Note: the PDK is modified. The flow below ran on IHP SG13G2 with a modified .lib file, in which the cells' delays, pin capacitances and power were randomly rescaled. The results are therefore not those of the original IHP SG13G2. The other PDK files (.lef, .gds, wire RC) are unchanged.

## config.mk

```make
export PLATFORM = ihp-sg13g2
export DESIGN_NAME = pipe_hazard_ctrl
export DESIGN_NICKNAME = d
export VERILOG_FILES = /design/src/rtl/pipe_pkg.sv /design/src/rtl/md_busy_cnt.sv /design/src/rtl/pipe_hazard_ctrl.sv
export SDC_FILE = /design/constraint.sdc
export NUM_CORES = 1
export LEC_CHECK = 0
export BUFFER_PORTS_ARGS = -buffer_cell sg13g2_buf_2
export CELL_PAD_IN_SITES_DETAIL_PLACEMENT = 0
export CELL_PAD_IN_SITES_GLOBAL_PLACEMENT = 2
export CORE_MARGIN = 20
export CORE_UTILIZATION = 24
export CTS_CLUSTER_DIAMETER = 100
export DETAILED_ROUTE_END_ITERATION = 10
export HOLD_SLACK_MARGIN = 0.05
export LIB_FILES = /design/modified/sg13g2_stdcell_typ_1p20V_25C.lib
export PLACE_DENSITY = 0.82
export SLEW_MARGIN = 20
export SYNTH_ARGS = -nofsm -noshare
export SYNTH_HDL_FRONTEND = slang
export SYNTH_SLANG_ARGS = --single-unit
```

## constraint.sdc

```tcl
create_clock -name clk -period 1.2 [get_ports clk]
set_input_delay 0.24 -clock clk [delete_from_list [all_inputs] [get_ports clk]]
set_output_delay 0.24 -clock clk [all_outputs]
set_load 0.03 [all_outputs]
```

## src/rtl/pipe_pkg.sv

```systemverilog
// Shared encodings and constants for the pipeline hazard/flush controller.
package pipe_pkg;

  localparam logic [1:0] TUSE_0    = 2'd0;
  localparam logic [1:0] TUSE_1    = 2'd1;
  localparam logic [1:0] TUSE_2    = 2'd2;
  localparam logic [1:0] TUSE_NONE = 2'd3;

  localparam logic [1:0] TNEW_0 = 2'd0;
  localparam logic [1:0] TNEW_1 = 2'd1;
  localparam logic [1:0] TNEW_2 = 2'd2;
  localparam logic [1:0] TNEW_3 = 2'd3;

  localparam int unsigned MULT_CYC_DEFAULT = 5;
  localparam int unsigned DIV_CYC_DEFAULT  = 10;
  localparam int unsigned MD_CNT_W         = 4;

  localparam logic [31:0] EXC_VECTOR = 32'h0000_4180;

  typedef enum logic {
    NORMAL = 1'b0,
    FLUSH  = 1'b1
  } exc_state_t;

  // A source operand stalls when a younger-needed value is still in flight
  // in E or M; register 0 is hardwired and never stalls.
  function automatic logic src_hazard(
    input logic [4:0] src,
    input logic [1:0] tuse,
    input logic [4:0] a3_e,
    input logic [1:0] tnew_e,
    input logic [4:0] a3_m,
    input logic [1:0] tnew_m
  );
    return (src != 5'd0) &&
           (((src == a3_e) && (tuse < tnew_e)) ||
            ((src == a3_m) && (tuse < tnew_m)));
  endfunction

endpackage

```

## src/rtl/md_busy_cnt.sv

```systemverilog
// Mult/div occupancy counter: loads the op latency on issue, drains to zero.
module md_busy_cnt
  import pipe_pkg::*;
#(
  parameter int unsigned MULT_CYC = MULT_CYC_DEFAULT,
  parameter int unsigned DIV_CYC  = DIV_CYC_DEFAULT
) (
  input  logic clk,
  input  logic reset,
  input  logic load,
  input  logic div,
  output logic busy
);

  logic [MD_CNT_W-1:0] cnt;

  always_ff @(posedge clk or negedge reset) begin
    if (!reset) begin
      cnt <= '0;
    end else if (load) begin
      cnt <= div ? MD_CNT_W'(DIV_CYC) : MD_CNT_W'(MULT_CYC);
    end else if (cnt != '0) begin
      cnt <= cnt - 1'b1;
    end
  end

  assign busy = (cnt != '0);

endmodule

```

## src/rtl/pipe_hazard_ctrl.sv

```systemverilog
// Hazard, stall and exception-flush control for the five-stage pipeline.
module pipe_hazard_ctrl
  import pipe_pkg::*;
#(
  parameter int unsigned MULT_CYC = MULT_CYC_DEFAULT,
  parameter int unsigned DIV_CYC  = DIV_CYC_DEFAULT
) (
  input  logic       clk,
  input  logic       reset,
  input  logic [4:0] rs_d,
  input  logic [4:0] rt_d,
  input  logic [1:0] tuse_rs_d,
  input  logic [1:0] tuse_rt_d,
  input  logic [4:0] a3_e,
  input  logic [4:0] a3_m,
  input  logic [1:0] tnew_e,
  input  logic [1:0] tnew_m,
  input  logic       md_start_e,
  input  logic       md_div_e,
  input  logic       md_use_d,
  input  logic       eret_d,
  input  logic       exc_m,
  output logic       stall_d,
  output logic       clr_d,
  output logic       clr_e,
  output logic       clr_m,
  output logic       exc_redirect,
  output logic       md_busy
);

  exc_state_t state, state_next;
  logic       hz_rs, hz_rt, md_stall, stall;

  // An exception squashes the issuing mult/div, so it never occupies the unit.
  md_busy_cnt #(
    .MULT_CYC (MULT_CYC),
    .DIV_CYC  (DIV_CYC)
  ) u_md_busy_cnt (
    .clk   (clk),
    .reset (reset),
    .load  (md_start_e & ~exc_m),
    .div   (md_div_e),
    .busy  (md_busy)
  );

  assign hz_rs    = src_hazard(rs_d, tuse_rs_d, a3_e, tnew_e, a3_m, tnew_m);
  assign hz_rt    = src_hazard(rt_d, tuse_rt_d, a3_e, tnew_e, a3_m, tnew_m);
  assign md_stall = md_use_d & (md_busy | md_start_e);
  assign stall    = hz_rs | hz_rt | md_stall;

  always_ff @(posedge clk or negedge reset) begin
    if (!reset) begin
      state <= NORMAL;
    end else begin
      state <= state_next;
    end
  end

  always_comb begin
    state_next   = NORMAL;
    stall_d      = 1'b0;
    clr_d        = 1'b0;
    clr_e        = 1'b0;
    clr_m        = 1'b0;
    exc_redirect = 1'b0;
    if (exc_m) begin
      clr_d        = 1'b1;
      clr_e        = 1'b1;
      clr_m        = 1'b1;
      exc_redirect = 1'b1;
      state_next   = FLUSH;
    end else if (state == FLUSH) begin
      clr_d = 1'b1;
    end else if (stall) begin
      stall_d = 1'b1;
      clr_e   = 1'b1;
    end else if (eret_d) begin
      clr_d = 1'b1;
    end
  end

endmodule

```

## ihp-sg13g2_excerpts/config.mk

```make
# From ihp-sg13g2/config.mk (excerpt)
# The design's config.mk overrides what is set with ?=.
export DONT_USE_CELLS += \
sg13g2_lgcp_1 \
sg13g2_sighold \
sg13g2_slgcp_1 \
sg13g2_dfrbp_2
export MIN_ROUTING_LAYER    ?= Metal2
export MAX_ROUTING_LAYER    ?= Metal5
```

## ihp-sg13g2_excerpts/tech.lef

```lef
# From ihp-sg13g2/lef/sg13g2_tech.lef (excerpt)
LAYER Metal2
  TYPE ROUTING ;
  DIRECTION VERTICAL ;
  PITCH 0.48 ;
  WIDTH 0.20 ;
END Metal2
LAYER Metal3
  TYPE ROUTING ;
  DIRECTION HORIZONTAL ;
  PITCH 0.42 ;
  WIDTH 0.20 ;
END Metal3
LAYER Metal4
  TYPE ROUTING ;
  DIRECTION VERTICAL ;
  PITCH 0.48 ;
  WIDTH 0.20 ;
END Metal4
LAYER Metal5
  TYPE ROUTING ;
  DIRECTION HORIZONTAL ;
  PITCH 0.42 ;
  WIDTH 0.20 ;
END Metal5
# From ihp-sg13g2/lef/sg13g2_stdcell.lef (excerpt)
SITE CoreSite
  CLASS CORE ;
  SIZE 0.48 BY 3.78 ;
END CoreSite
```

## ihp-sg13g2_excerpts/setRC.tcl

```tcl
# From ihp-sg13g2/setRC.tcl (excerpt)
# Resistance in kohm and capacitance in pF, per um of wire. Final timing uses extracted values instead.
set_layer_rc -layer Metal2 -resistance 2.53519E-03 -capacitance 1.69121E-04
set_layer_rc -layer Metal3 -resistance 1.54329E-03 -capacitance 1.82832E-04
set_layer_rc -layer Metal4 -resistance 6.31424E-04 -capacitance 1.66454E-04
set_layer_rc -layer Metal5 -resistance 6.84051E-04 -capacitance 8.57431E-05
set_wire_rc -signal -resistance 2.07259E-03 -capacitance 1.73072E-04
set_wire_rc -clock -resistance 2.48603E-03 -capacitance 1.44812E-04
```

## ihp-sg13g2_excerpts/modified/cells.lib

```liberty
/* modified .lib: these are not the original PDK's values */
/* Excerpt of the modified library that the flow read. Cells: for some kinds of gate, the type with
   the most total area after synthesis (run 1). It also covers part of the worst setup path after
   synthesis (run 1). Delay tables are given for some arcs of that path, cut to the rows and columns
   near its slews and loads. Of an arc's conditions, only those that set its delay on the path are
   kept. Further tables are examples, with their first few index points only. Everything else is
   left out. */
/* /design/modified/sg13g2_stdcell_typ_1p20V_25C.lib (modified) */
library (sg13g2_stdcell_typ_1p20V_25C) {
  delay_model : table_lookup;
  capacitive_load_unit (1,pf);
  leakage_power_unit : "1pW";
  time_unit : "1ns";
  voltage_unit : "1V";
  input_threshold_pct_fall : 50;
  input_threshold_pct_rise : 50;
  nom_voltage : 1.2;
  output_threshold_pct_fall : 50;
  output_threshold_pct_rise : 50;
  slew_lower_threshold_pct_fall : 20;
  slew_lower_threshold_pct_rise : 20;
  slew_upper_threshold_pct_fall : 80;
  slew_upper_threshold_pct_rise : 80;
  power_lut_template (POWER_7x7ds1) {
    variable_1 : input_transition_time;
    variable_2 : total_output_net_capacitance;
  }
  lu_table_template (TIMING_DELAY_7x7ds1) {
    variable_1 : input_net_transition;
    variable_2 : total_output_net_capacitance;
  }
  power_lut_template (passive_POWER_7x1ds1) {
    variable_1 : input_transition_time;
  }
  cell (sg13g2_a221oi_1) {
    area : 14.5152;
    pin (Y) {
      direction : "output";
      function : "!((A1*A2)+(B1*B2)+C1)";
      max_capacitance : 0.3;
      timing () {
        related_pin : "A1";
        timing_sense : negative_unate;
        timing_type : combinational;
        when : "(A2 * B1 * !B2 * !C1)";
        cell_rise (TIMING_DELAY_7x7ds1) {
          index_1 ("0.0186, 0.0966, 0.174");
          index_2 ("0.001, 0.0234");
          values ( \
            "0.102518, 0.295056", \
            "0.129732, 0.324288", \
            "0.148619, 0.346323" \
          );
        }
      }
    }
    pin (A1) {
      direction : "input";
      capacitance : 0.00364886;
    }
    pin (A2) {
      direction : "input";
      capacitance : 0.00369304;
    }
    pin (B1) {
      direction : "input";
      capacitance : 0.00359717;
    }
    pin (B2) {
      direction : "input";
      capacitance : 0.00371533;
    }
    pin (C1) {
      direction : "input";
      capacitance : 0.00351276;
    }
  }
  cell (sg13g2_a22oi_1) {
    area : 10.8486;
    cell_leakage_power : 59.712;
    pin (Y) {
      direction : "output";
      function : "!((A1*A2)+(B1*B2))";
      max_capacitance : 0.3;
      timing () {
        related_pin : "B1";
        timing_sense : negative_unate;
        timing_type : combinational;
        when : "(A1 * !A2)";
        cell_rise (TIMING_DELAY_7x7ds1) {
          index_1 ("0.0186, 0.0966, 0.174");
          index_2 ("0.0234, 0.039, 0.0648");
          values ( \
            "0.181714, 0.268307, 0.411279", \
            "0.216218, 0.303079, 0.446246", \
            "0.249249, 0.33681, 0.479921" \
          );
        }
      }
    }
    pin (A1) {
      direction : "input";
      capacitance : 0.00381744;
    }
    pin (A2) {
      direction : "input";
      capacitance : 0.0038077;
    }
    pin (B1) {
      direction : "input";
      capacitance : 0.00373658;
    }
    pin (B2) {
      direction : "input";
      capacitance : 0.00370893;
    }
  }
  cell (sg13g2_and2_1) {
    area : 9.072;
    cell_leakage_power : 60.5484;
    pin (X) {
      direction : "output";
      function : "(A*B)";
      max_capacitance : 0.3;
      timing () {
        related_pin : "A";
        timing_sense : positive_unate;
        timing_type : combinational;
        cell_rise (TIMING_DELAY_7x7ds1) {
          index_1 ("0.0186, 0.0966, 0.174");
          index_2 ("0.001, 0.0234");
          values ( \
            "0.0503861, 0.102662", \
            "0.0748503, 0.127866", \
            "0.0909044, 0.144548" \
          );
        }
      }
    }
    pin (A) {
      direction : "input";
      capacitance : 0.00353416;
    }
    pin (B) {
      direction : "input";
      capacitance : 0.00352521;
    }
  }
  cell (sg13g2_buf_1) {
    area : 7.2576;
    cell_leakage_power : 73.9124;
    pin (X) {
      direction : "output";
      function : "A";
      max_capacitance : 0.3;
      timing () {
        related_pin : "A";
        timing_sense : positive_unate;
        timing_type : combinational;
        cell_rise (TIMING_DELAY_7x7ds1) {
          index_1 ("0.0186, 0.0966");
          index_2 ("0.001, 0.0234, 0.039");
          values ( \
            "0.0328026, 0.0761079, 0.104868", \
            "0.054763, 0.0984905, 0.127298" \
          );
        }
      }
    }
    pin (A) {
      direction : "input";
      capacitance : 0.00276134;
    }
  }
  cell (sg13g2_dfrbpq_1) {
    area : 48.9888;
    cell_leakage_power : 367.572;
    pin (Q) {
      direction : "output";
      function : "IQ";
      max_capacitance : 0.3;
      timing () {
        related_pin : "CLK";
        timing_sense : non_unate;
        timing_type : rising_edge;
        cell_rise (TIMING_DELAY_7x7ds1) {
          index_1 ("0.0186, 0.0966, 0.174");
          index_2 ("0.001, 0.0234, 0.039");
          values ( \
            "0.117234, 0.166167, 0.198654", \
            "0.145412, 0.194776, 0.227351", \
            "0.164664, 0.213938, 0.246503" \
          );
        }
      }
    }
    pin (CLK) {
      direction : "input";
      capacitance : 0.0034898;
      internal_power () {
        rise_power (passive_POWER_7x1ds1) {
          index_1 ("0.0186, 0.0966, 0.174");
          values ( \
            "0.00950025, 0.00916803, 0.00919073" \
          );
        }
      }
    }
    pin (D) {
      direction : "input";
      capacitance : 0.00178872;
    }
    pin (RESET_B) {
      direction : "input";
      capacitance : 0.00640919;
    }
    ff (IQ,IQN) {
      clear : "RESET_B'";
      clocked_on : "CLK";
      next_state : "D";
    }
  }
  cell (sg13g2_inv_1) {
    area : 5.4432;
    cell_leakage_power : 27.7214;
    pin (Y) {
      direction : "output";
      function : "!(A)";
      max_capacitance : 0.3;
      timing () {
        related_pin : "A";
        timing_sense : negative_unate;
        timing_type : combinational;
        cell_rise (TIMING_DELAY_7x7ds1) {
          index_1 ("0.0186, 0.0966, 0.174");
          index_2 ("0.001, 0.0234, 0.039");
          values ( \
            "0.0170687, 0.0704644, 0.106354", \
            "0.0330617, 0.105725, 0.143044", \
            "0.0410512, 0.133655, 0.175327" \
          );
        }
      }
    }
    pin (A) {
      direction : "input";
      capacitance : 0.00355564;
    }
  }
  cell (sg13g2_mux2_1) {
    area : 18.144;
    cell_leakage_power : 130.56;
    pin (X) {
      direction : "output";
      function : "(!S*A0)+(S*A1)";
      max_capacitance : 0.3;
      timing () {
        related_pin : "A0";
        timing_sense : positive_unate;
        timing_type : combinational;
        cell_rise (TIMING_DELAY_7x7ds1) {
          index_1 ("0.0186, 0.0966, 0.174");
          index_2 ("0.001, 0.0234, 0.039");
          values ( \
            "0.0513233, 0.0972002, 0.126037", \
            "0.0743939, 0.120487, 0.149386", \
            "0.0900933, 0.136767, 0.165759" \
          );
        }
      }
    }
    pin (A0) {
      direction : "input";
      capacitance : 0.00358691;
    }
    pin (A1) {
      direction : "input";
      capacitance : 0.00372115;
    }
    pin (S) {
      direction : "input";
      capacitance : 0.0065149;
    }
  }
  cell (sg13g2_nand2b_1) {
    area : 9.072;
    cell_leakage_power : 69.4537;
    pin (Y) {
      direction : "output";
      function : "!(!A_N*B)";
      max_capacitance : 0.3;
    }
    pin (A_N) {
      direction : "input";
      capacitance : 0.00248882;
    }
    pin (B) {
      direction : "input";
      capacitance : 0.00335816;
    }
  }
  cell (sg13g2_nand4_1) {
    area : 10.8864;
    pin (Y) {
      direction : "output";
      function : "!(A*B*C*D)";
      max_capacitance : 0.3;
      timing () {
        related_pin : "D";
        timing_sense : negative_unate;
        timing_type : combinational;
        cell_fall (TIMING_DELAY_7x7ds1) {
          index_1 ("0.0186, 0.0966, 0.174");
          index_2 ("0.001, 0.0234");
          values ( \
            "0.0696833, 0.219148", \
            "0.091387, 0.243587", \
            "0.10626, 0.263286" \
          );
        }
      }
    }
    pin (A) {
      direction : "input";
      capacitance : 0.00318684;
    }
    pin (B) {
      direction : "input";
      capacitance : 0.00334148;
    }
    pin (C) {
      direction : "input";
      capacitance : 0.00336227;
    }
    pin (D) {
      direction : "input";
      capacitance : 0.00332927;
    }
  }
  cell (sg13g2_nor2b_1) {
    area : 9.072;
    cell_leakage_power : 98.9961;
    pin (Y) {
      direction : "output";
      function : "!(A+!B_N)";
      max_capacitance : 0.3;
      timing () {
        related_pin : "A";
        timing_sense : negative_unate;
        timing_type : combinational;
        cell_rise (TIMING_DELAY_7x7ds1) {
          index_1 ("0.0186, 0.0966, 0.174");
          index_2 ("0.001, 0.0234");
          values ( \
            "0.0215464, 0.102534", \
            "0.035535, 0.12405", \
            "0.0430759, 0.144449" \
          );
        }
      }
    }
    pin (A) {
      direction : "input";
      capacitance : 0.00306965;
    }
    pin (B_N) {
      direction : "input";
      capacitance : 0.00237923;
    }
  }
  cell (sg13g2_o21ai_1) {
    area : 9.072;
    cell_leakage_power : 96.2464;
    pin (Y) {
      direction : "output";
      function : "!((A1+A2)*B1)";
      max_capacitance : 0.3;
      timing () {
        related_pin : "B1";
        timing_sense : negative_unate;
        timing_type : combinational;
        when : "(!A1 * A2)";
        cell_rise (TIMING_DELAY_7x7ds1) {
          index_1 ("0.0186, 0.0966");
          index_2 ("0.001, 0.0234");
          values ( \
            "0.0201827, 0.0799745", \
            "0.0384938, 0.113387" \
          );
        }
      }
      internal_power () {
        related_pin : "B1";
        rise_power (POWER_7x7ds1) {
          index_1 ("0.0186, 0.0966");
          index_2 ("0.001, 0.0234");
          values ( \
            "0.00127734, 0.0016647", \
            "0.00116167, 0.00148667" \
          );
        }
      }
    }
    pin (A1) {
      direction : "input";
      capacitance : 0.0030344;
    }
    pin (A2) {
      direction : "input";
      capacitance : 0.00300654;
    }
    pin (B1) {
      direction : "input";
      capacitance : 0.00288867;
    }
  }
  cell (sg13g2_or2_1) {
    area : 9.072;
    cell_leakage_power : 62.0433;
    pin (X) {
      direction : "output";
      function : "(A+B)";
      max_capacitance : 0.3;
      timing () {
        related_pin : "A";
        timing_sense : positive_unate;
        timing_type : combinational;
        cell_fall (TIMING_DELAY_7x7ds1) {
          index_1 ("0.0186, 0.0966, 0.174");
          index_2 ("0.001, 0.0234");
          values ( \
            "0.0936556, 0.15895", \
            "0.123309, 0.189434", \
            "0.144021, 0.211845" \
          );
        }
      }
    }
    pin (A) {
      direction : "input";
      capacitance : 0.00237;
    }
    pin (B) {
      direction : "input";
      capacitance : 0.00220524;
    }
  }
  cell (sg13g2_xnor2_1) {
    area : 14.5152;
    cell_leakage_power : 149.971;
    pin (Y) {
      direction : "output";
      function : "!(A^B)";
      max_capacitance : 0.3;
      timing () {
        related_pin : "A";
        timing_sense : non_unate;
        timing_type : combinational;
        cell_rise (TIMING_DELAY_7x7ds1) {
          index_1 ("0.0186, 0.0966, 0.174");
          index_2 ("0.001, 0.0234");
          values ( \
            "0.0315497, 0.108121", \
            "0.0475239, 0.126778", \
            "0.0574474, 0.142893" \
          );
        }
      }
      internal_power () {
        related_pin : "B";
        rise_power (POWER_7x7ds1) {
          index_1 ("0.0186, 0.0966");
          index_2 ("0.001, 0.0234");
          values ( \
            "0.00628418, 0.00625806", \
            "0.0060178, 0.00614234" \
          );
        }
      }
    }
    pin (A) {
      direction : "input";
      capacitance : 0.00663371;
    }
    pin (B) {
      direction : "input";
      capacitance : 0.00600421;
    }
  }
}
```

Results with the modified .lib:
Use of the excerpt's cells after synthesis (run 1).
Cells by type: dfrbpq_1 (count 5, area of all instances 244.9 um^2); xnor2_1 (count 12, area of all instances 174.2 um^2); o21ai_1 (count 8, area of all instances 72.6 um^2); a22oi_1 (count 5, area of all instances 54.2 um^2); nor2b_1 (count 5, area of all instances 45.4 um^2); nand2b_1 (count 4, area of all instances 36.3 um^2); inv_1 (count 5, area of all instances 27.2 um^2); or2_1 (count 3, area of all instances 27.2 um^2); and2_1 (count 2, area of all instances 18.1 um^2); mux2_1 (count 1, area of all instances 18.1 um^2); a221oi_1 (count 1, area of all instances 14.5 um^2); buf_1 (count 2, area of all instances 14.5 um^2); nand4_1 (count 1, area of all instances 10.9 um^2); other types (10) (count 28, area of all instances 295.7 um^2); all cells (count 82, area of all instances 1054.0 um^2).

Worst setup path after synthesis (run 1), arc by arc. No wires, ideal clock.

Kind: in2out. Input arrival: 0.2400 ns.

Arcs: or2_1 (timing arc A -> X, transitions fall -> fall, input transition 0.0000 ns, output load 0.0037 pF, arc delay 0.0944 ns, output arrival 0.3344 ns); a221oi_1 (timing arc A1 -> Y, transitions fall -> rise, input transition 0.0299 ns, output load 0.0035 pF, arc delay 0.1277 ns, output arrival 0.4621 ns); nand4_1 (timing arc D -> Y, transitions rise -> fall, input transition 0.1086 ns, output load 0.0028 pF, arc delay 0.1060 ns, output arrival 0.5681 ns); o21ai_1 (timing arc B1 -> Y, transitions fall -> rise, input transition 0.0620 ns, output load 0.0039 pF, arc delay 0.0391 ns, output arrival 0.6072 ns); a22oi_1 (timing arc A2 -> Y, transitions rise -> fall, input transition 0.0603 ns, output load 0.0106 pF, arc delay 0.1026 ns, output arrival 0.7098 ns); a22oi_1 (timing arc B1 -> Y, transitions fall -> rise, input transition 0.0855 ns, output load 0.0300 pF, arc delay 0.2480 ns, output arrival 0.9579 ns).

Arrival time: 0.9579 ns. Required time: 0.9600 ns. Path slack: 0.0021 ns.

Results with the modified .lib:
==> out/metrics.cfg, run 1 <==
[sta]
slew_headroom_pct=94.7
max_freq_mhz=818
worst_hold_slack_ns=0.225
rsz0062_at_grt=yes
setup_ws_ns=-0.0223
fin_crit_ns=1.22
drv_fanout=0
tightestPinTransition_ns=0.132
clock_skew_ns=0.00401
finalHoldViolations=0
finalCritPeriodShare_pct=102
setup_viol=2
final.setup.tns_ns=-0.0331
final-max-slew-violation-count=0

[setup_path]
cp-end-kind=primary output
worstPathRequired_ns=0.96
ff2ff_path_depth=7
path_class=in -> out
startpoint=a3_e[2]
critPathLaunchType=input pin
cp_max_fo=3
reg2reg_from=u_md_busy_cnt.cnt[0]
arrival_ns=0.98
cp-endpoint=clr_d
r2r_slack_ns=0.52
regToRegEndpoint=u_md_busy_cnt.cnt[1]

[grt]
grt_pass1_wl_um=4560
gr-total-overflow=0
first_global_vias=738
grt_max_degree=6
grt_use_total_pct=3.77
antenna_found_initial=0

[power_and_ir_drop]
ir_drop_uv=2690
powerDensity_nw_per_um2=394
combinationalPowerShare_pct=38.5
power_switching_mw=0.215
seqPwrFrac_pct=48.0
p_sw_share_pct=35.3
total_power_mw=0.609
power.leakage_nw=85.6
clkPwrFrac_pct=13.5
intPower_mw=0.394

[yosys]
ys_ff_latch=5
synth_top_area_cell=dfrbpq_1
seq_area_frac_synth_pct=23.2
syn_area_um2=1050
avgSynthCellArea_um2=12.9
synth.distinct_cells=23
yosys.area.top_type_share_pct=23.2
synth_nets=117
synth_cells=82
yosysWarnings=1
synth_area_leaders=dfrbpq_1 (23%), xnor2_1 (17%), xor2_1 (8.3%)

[die]
die_h_um=106
die_w_um=106
die_area_um2=11300
start_util_pct=26.5
rows=16
core_area_um2=3980
tap-cell-count=0
ios=41

[cts]
clock_sinks=5
insertion_delay_ns=0.10
clockBufferDepth=2
cts_tree=done
clock-root-buffer=buf_2
cts_buffers=3
hold_buffers=0
cts.htree.levels=1
clk_pin_slew_ns=0.02

[cells_and_area]
final_nets=168
drive_above_1_share_pct=34.8
synthToLayoutAreaGrowth_pct=46.6
diodes=0

[detailed_routing]
via_per_inst=5.28
avgRoutedWirePerCell_um=23.0
antenna_left=0
first_iter_violations=15
routed_wl_um=3040
firstDrtPassIters=4
vias=697
drcViolationCount=0

[run_status]
outcome=finished with violations
violations=setup timing

[min_path]
hp-start=exc_m
hp-class=in -> reg

[place]
place_hpwl_um=2740
gp_congestion=0.551
place_ws_ns=-0.0771
port_buffers=40

[run]
drv_cap=0

logic make-up after synthesis:
kind of cell / synth area share (%)
muxes: 1.72
xor gates and xnor gates: 24.8
and+or+nand+nor: 29.1
AOI/OAI and AO/OA: 17.2
buffers and inverters: 3.96
DFF: 23.2
cell usage after synthesis:
cell type,n
a21o_1,1
a21oi_1,3
a221oi_1,1
a22oi_1,5
and2_1,2
buf_1,2
dfrbpq_1,5
inv_1,5
mux2_1,1
nand2_1,3
nand2b_1,4
nand2b_2,1
nand3_1,3
nand4_1,1
nor2_1,2
nor2b_1,5
nor3_1,4
nor4_1,4
o21ai_1,8
or2_1,3
or2_2,1
xnor2_1,12
xor2_1,6
routing by layer:
| layer | global-route usage, % | wire length (µm) | share of wire, % |
|---|---|---|---|
| Metal2 | 8.88 | 1520 | 50 |
| Metal3 | 6.48 | 1500 | 49 |
| Metal4 | 0 | 15 | 0.49 |
| Metal5 | 0 | 0 | 0 |
worst max-delay path, cell delays in order:
cell      delay (ns)
buf_16          0.04
or2_1           0.10
a221oi_1        0.14
nand4_1         0.10
o21ai_1         0.05
a22oi_1         0.08
buf_2           0.06
a21o_1          0.10
buf_2           0.07
power groups by stage:
stage          registers, mW  clock network, mW  logic [mW]
2_1_floorplan          0.286                  0       0.138
3_3_place_gp           0.292                  0       0.226
3_5_place_dp           0.294                  0       0.228
4_1_cts                0.294             0.0841       0.236
5_1_grt                0.299             0.0926       0.259
6_report               0.292             0.0823       0.234
metrics by stage:
step	std cells	util (%)	area, µm²
after floorplan	82	-	1050
after global placement	127	36.5	1450
after detailed placement	127	36.5	1450
after CTS	132	38.9	1550
after global routing	132	38.9	1550
final	132	38.9	1550
cell usage in the layout, fill, tap and decap left out, drive strengths merged:
cell and count:
a21oi 3, nor4 4, xnor2 12, a221oi 1
nand4 1, nand2 3, and2 2, inv 6
mux2 1, nor2b 5, or2 4, dfrbpq 5
o21ai 8, a21o 1, nor3 4, a22oi 5
buf 51, nand2b 5, nor2 2, xor2 6
nand3 3
sequential cells by signal, indices dropped and copies added, names as in the netlist:
name	count
u_md_busy_cnt.cnt	4
state	1
worst min path at each step:
stage,endpoint,slack [ns],cells after the start
after floorplan,u_md_busy_cnt.cnt[0],0.22,1
after global placement,u_md_busy_cnt.cnt[0],0.24,1
after detailed placement,u_md_busy_cnt.cnt[0],0.24,1
after CTS,state,0.22,1
after global routing,state,0.22,1
final,state,0.22,1
layout make-up:
| cell class | count | area (µm²) |
|---|---|---|
| Timing Repair Buffer | 48 | 474 |
| Multi-Input combinational cell | 70 | 767 |
| Clock inverter | 1 | 5.44 |
| Inverter | 5 | 27.2 |
| Sequential cell | 5 | 245 |
| Fill cell | 273 | 2430 |
| Clock buffer | 3 | 27.2 |
what timing repair did:
| action | 4_1_cts | 5_1_grt |
|---|---|---|
| pin swaps | 3 | 0 |
| gates resized for setup | 3 | 0 |
| setup endpoints to repair | 3 | 3 |
| setup buffers | 1 | 0 |
Note: power is estimated with default switching activity, not from simulation.
==> inputs of run 2 (changes only) <==
--- a/config.mk
+++ b/config.mk
@@ -9,12 +9,13 @@
 export CELL_PAD_IN_SITES_DETAIL_PLACEMENT = 0
 export CELL_PAD_IN_SITES_GLOBAL_PLACEMENT = 2
 export CORE_MARGIN = 20
-export CORE_UTILIZATION = 24
+export CORE_UTILIZATION = 25
+export CTS_BUF_LIST = sg13g2_buf_2
 export CTS_CLUSTER_DIAMETER = 100
 export DETAILED_ROUTE_END_ITERATION = 10
 export HOLD_SLACK_MARGIN = 0.05
 export LIB_FILES = /design/modified/sg13g2_stdcell_typ_1p20V_25C.lib
-export PLACE_DENSITY = 0.82
+export PLACE_DENSITY = 0.85
 export SLEW_MARGIN = 20
 export SYNTH_ARGS = -nofsm -noshare
 export SYNTH_HDL_FRONTEND = slang
Results with the modified .lib:
==> run 2 against run 1 <==
Effect of this change: the run still ends with setup timing unresolved; sequential power about the same; first-iteration DRC count increased by 40%; critical path depth decreased by 1; utilization increased by 0.64 points; combinational power about the same; fmax decreased by 2.0%; sequential share of layout area increased by 0.094 points; global-route usage increased by 0.13 points; non-clock buffer count decreased by 1; count of clock-buffer cells in the layout unchanged; clock power increased by 3.2%; final cell count decreased by 0.76%; largest power group unchanged; highest routed layer unchanged.
==> out/metrics.cfg, run 2 (synthesis results as in run 1) <==
[setup_path]
worstPathRequired_ns=0.96
regToRegEndpoint=u_md_busy_cnt.cnt[1]
startpoint=a3_e[2]
reg2reg_from=u_md_busy_cnt.cnt[0]
ff2ff_path_depth=7
cp_max_fo=3
r2r_slack_ns=0.50
path_class=in -> out
arrival_ns=1.01
critPathLaunchType=input pin
cp-end-kind=primary output
cp-endpoint=clr_d

[die]
core_area_um2=3890
tap-cell-count=0
die_area_um2=11000
ios=41
die_w_um=105
start_util_pct=27.1
rows=16
die_h_um=105

[cts]
hold_buffers=0
clk_pin_slew_ns=0.03
clockBufferDepth=2
clock-root-buffer=buf_2
cts.htree.levels=1
clock_sinks=5
cts_tree=done
insertion_delay_ns=0.09
cts_buffers=3

[detailed_routing]
vias=689
antenna_left=0
firstDrtPassIters=4
drcViolationCount=0
via_per_inst=5.26
routed_wl_um=3030
first_iter_violations=21
avgRoutedWirePerCell_um=23.2

[grt]
grt_use_total_pct=3.90
antenna_found_initial=0
gr-total-overflow=0
grt_max_degree=6
grt_pass1_wl_um=4550
first_global_vias=765

[sta]
rsz0062_at_grt=yes
max_freq_mhz=801
finalHoldViolations=0
finalCritPeriodShare_pct=104
setup_viol=3
tightestPinTransition_ns=0.147
setup_ws_ns=-0.0478
clock_skew_ns=0.000118
final.setup.tns_ns=-0.111
final-max-slew-violation-count=0
drv_fanout=0
slew_headroom_pct=94.1
fin_crit_ns=1.25

[power_and_ir_drop]
power.leakage_nw=83.2
ir_drop_uv=4200
powerDensity_nw_per_um2=398

[place]
port_buffers=40
place_hpwl_um=2690
gp_congestion=0.566
place_area_um2=1450
place_ws_ns=-0.0708

[cells_and_area]
fillers=273
synthToLayoutAreaGrowth_pct=45.8
diodes=0
final_nets=167
drive_above_1_share_pct=34.4
largest_reg_flops=4
finalInstanceArea_um2=1540
top_register=u_md_busy_cnt.cnt
biggestRegsByFlops=u_md_busy_cnt.cnt: 4 flops, state: 1 flops
layout.cells.most_common=buf_2
final_cell_mix=buf_2 (41), xnor2_1 (12), o21ai_1 (8)

[run_status]
violations=setup timing
outcome=finished with violations

[min_path]
hp-class=in -> reg

[run]
drv_cap=0

run 2: area by class of cell:
| class | instances | area (µm²) | share of cell area, % |
|---|---|---|---|
| multi-input cells | 70 | 767 | 49.9 |
| repair buffers | 47 | 464 | 30.2 |
| flip-flops and latches | 5 | 245 | 15.9 |
| clock buffers | 3 | 27.2 | 1.77 |
| inverters | 5 | 27.2 | 1.77 |
| clock inverters | 1 | 5.44 | 0.354 |
run 2: per-layer routing:
metal | share of wire [%] | wire, µm | GRT usage, %
Metal2 | 51 | 1560 | 9.72
Metal5 | 0 | 0 | 0
Metal4 | 1.6 | 50 | 0
Metal3 | 47 | 1420 | 6.34
run 2: worst min-delay path by stage:
stage	start	to	slack, ns	cells past startpoint
6_report	exc_m	state	0.22	1
5_1_grt	exc_m	state	0.22	1
4_1_cts	exc_m	state	0.22	1
3_5_place_dp	u_md_busy_cnt.cnt[0]	u_md_busy_cnt.cnt[0]	0.24	1
3_3_place_gp	u_md_busy_cnt.cnt[0]	u_md_busy_cnt.cnt[0]	0.23	1
2_1_floorplan	u_md_busy_cnt.cnt[0]	u_md_busy_cnt.cnt[0]	0.22	1
run 2: power breakdown:
| part | switching, mW | internal (mW) |
|---|---|---|
| Sequential | 0.0310 | 0.263 |
| Combinational | 0.135 | 0.0965 |
| Clock | 0.0512 | 0.0337 |
run 2: critical path, stage by stage:
cell,delay [ns]
buf_16,0.04
or2_1,0.10
a221oi_1,0.16
nand4_1,0.09
o21ai_1,0.05
a22oi_1,0.12
a21o_1,0.13
buf_2,0.07
run 2: per-stage QoR:
| step | utilization, % | std cells | hold WS (ns) | total power [mW] |
|---|---|---|---|---|
| floorplan | - | 82 | 0.221 | 0.425 |
| global placement | 37.2 | 126 | 0.235 | 0.517 |
| detailed placement | 37.2 | 126 | 0.241 | 0.522 |
| CTS | 39.5 | 131 | 0.219 | 0.618 |
| global route | 39.5 | 131 | 0.218 | 0.655 |
| finish | 39.5 | 131 | 0.222 | 0.611 |
run 2: timing repair:
| item | 4_1_cts | 5_1_grt |
|---|---|---|
| pin swaps | 4 | 2 |
| endpoints found under the hold margin | 0 | 0 |
| setup endpoints to repair | 3 | 3 |
| resized for setup | 3 | 0 |
| setup buffers | 1 | 0 |
==> inputs of run 3 (changes only) <==
==> constraint.sdc (replaced) <==
create_clock -name clk -period 1.2 [get_ports clk]
set_input_delay 0.18 -clock clk [delete_from_list [all_inputs] [get_ports clk]]
set_output_delay 0.18 -clock clk [all_outputs]
set_load 0.03 [all_outputs]
Results with the modified .lib:
==> run 3 against run 2 <==
Effect of this change: the run now ends clean; fmax is 10% higher; global-route usage grew 0.058 points; cell area down 6.0%; sequential power is essentially flat; utilization down 2.4 points; via count is 2.8% lower; first-iteration DRC count is 130% higher; largest cell class unchanged.
==> out/metrics.cfg, run 3 (synthesis results as in run 1) <==
[detailed_routing]
drt-metal2-wl_um=1610
dr_wl_metal3_um=1420
vias=670
avgRoutedWirePerCell_um=24.5
drcViolationCount=0
first_iter_violations=48
via_per_inst=5.36
firstDrtPassIters=4
routed-wl-metal4_um=32
routed_wl_um=3060
antenna_left=0

[die]
die_w_um=105
die_h_um=105
ios=41
rows=16
core_area_um2=3890
start_util_pct=27.1
die_area_um2=11000
tap-cell-count=0

[sta]
drv_fanout=0
rsz0062_at_grt=no
final.setup.tns_ns=0
setup_viol=0
finalCritPeriodShare_pct=94.3
tightestPinTransition_ns=0.142
fin_crit_ns=1.13
clock_skew_ns=0.000109
slew_headroom_pct=94.3
final-max-slew-violation-count=0
max_freq_mhz=884
finalHoldViolations=0

[setup_path]
cp-end-kind=primary output
crit_slowest_cell=a221oi_1
worstPathRequired_ns=1.02
path_class=in -> out
worst_path_dominant_cell_family=compound AO/OA/AOI/OAI gates
critPathLaunchType=input pin
ff2ff_path_depth=6
critPathBufInv=3
cp_max_fo=3
arrival_ns=0.95
max_stage_delay_ns=0.16
crit_path_cell_trace=buf_2 > or2_1 > a221oi_1 > nand4_1 > o21ai_1 > a22oi_1 > buf_2 > a22oi_1 > buf_2
crit_top_cell=buf_2
crit_cells=9

[cells_and_area]
layout.cells.most_common=buf_2
diodes=0
final_nets=161
final_cell_mix=buf_2 (44), xnor2_1 (12), o21ai_1 (8)
synthToLayoutAreaGrowth_pct=37.0
top_register=u_md_busy_cnt.cnt
drive_above_1_share_pct=36.8
biggestRegsByFlops=u_md_busy_cnt.cnt: 4 flops, state: 1 flops
largest_reg_flops=4

[grt]
grt_pass1_wl_um=4650
first_global_vias=758
gr-total-overflow=0
grt_use_total_pct=3.96
grt_max_degree=6
antenna_found_initial=0

[min_path]
hp-class=in -> reg
min_path_cells=1

[cts]
cts_buffers=3
clockBufferDepth=2
hold_buffers=0
cts_tree=done
clk_pin_slew_ns=0.03
clock-root-buffer=buf_2
clock_sinks=5
cts.htree.levels=1
insertion_delay_ns=0.09

[power_and_ir_drop]
powerDensity_nw_per_um2=413
total_power_mw=0.597
ir_drop_uv=5870
power.leakage_nw=84.1

[place]
place_hpwl_um=2730
port_buffers=40
gp_congestion=0.574

[run_status]
outcome=completed

[run]
drv_cap=0

run 3: cell types whose count changed in the layout (fill, tap and decap cells not counted), sizes merged:
cell  change
buf       -6
run 3: path summary, 6_finish.rpt:
check                                      from  slack (ns)                    to
max                                     a3_e[2]        0.07                 clr_e
min                                       exc_m        0.16                 state
max reg2reg                u_md_busy_cnt.cnt[0]        0.49  u_md_busy_cnt.cnt[1]
min reg2reg                u_md_busy_cnt.cnt[0]        0.24  u_md_busy_cnt.cnt[0]
max in group asynchronous                 reset        0.94  u_md_busy_cnt.cnt[2]
min in group asynchronous                 reset        0.24                 state
run 3: timing repair:
item / CTS / global route
endpoints found under the setup margin: 0 / 3
gates resized for setup: 0 / 0
setup buffers: 0 / 1
hold endpoints to repair: 0 / 0
run 3: layer usage:
metal	part of all wire, %	global-route usage, %
Metal4	1.0	0
Metal3	46	6.50
Metal2	53	9.76
Metal5	0	0
run 3: layout make-up:
class	count	area, µm²
clock buffers	3	27.2
clock inverters	1	5.44
fillers	280	2450
inverters	5	27.2
multi-input cells	70	767
flip-flops and latches	5	245
repair buffers	41	372
run 3: worst register-to-register path: stages (launching register included):
cell      delay, ns
dfrbpq_1       0.15
nor3_1         0.12
nand2b_1       0.14
inv_1          0.04
nor3_1         0.02
a21oi_1        0.07
a21oi_1        0.07
run 3: per-stage QoR:
step,utilization [%],setup WS [ns],std cells,hold WS (ns),instance area [µm²]
2_1_floorplan,-,0.122,82,0.204,1050
3_3_place_gp,36.1,0.0456,120,0.234,1400
3_5_place_dp,36.1,0.0449,120,0.238,1400
4_1_cts,36.9,0.0378,124,0.161,1440
5_1_grt,37.1,0.00754,125,0.157,1440
6_report,37.1,0.0686,125,0.163,1440
run 3: report_power, final:
part / switching (mW) / internal, mW
combinational: 0.134 / 0.0880
clock: 0.0493 / 0.0336
sequential: 0.0285 / 0.263
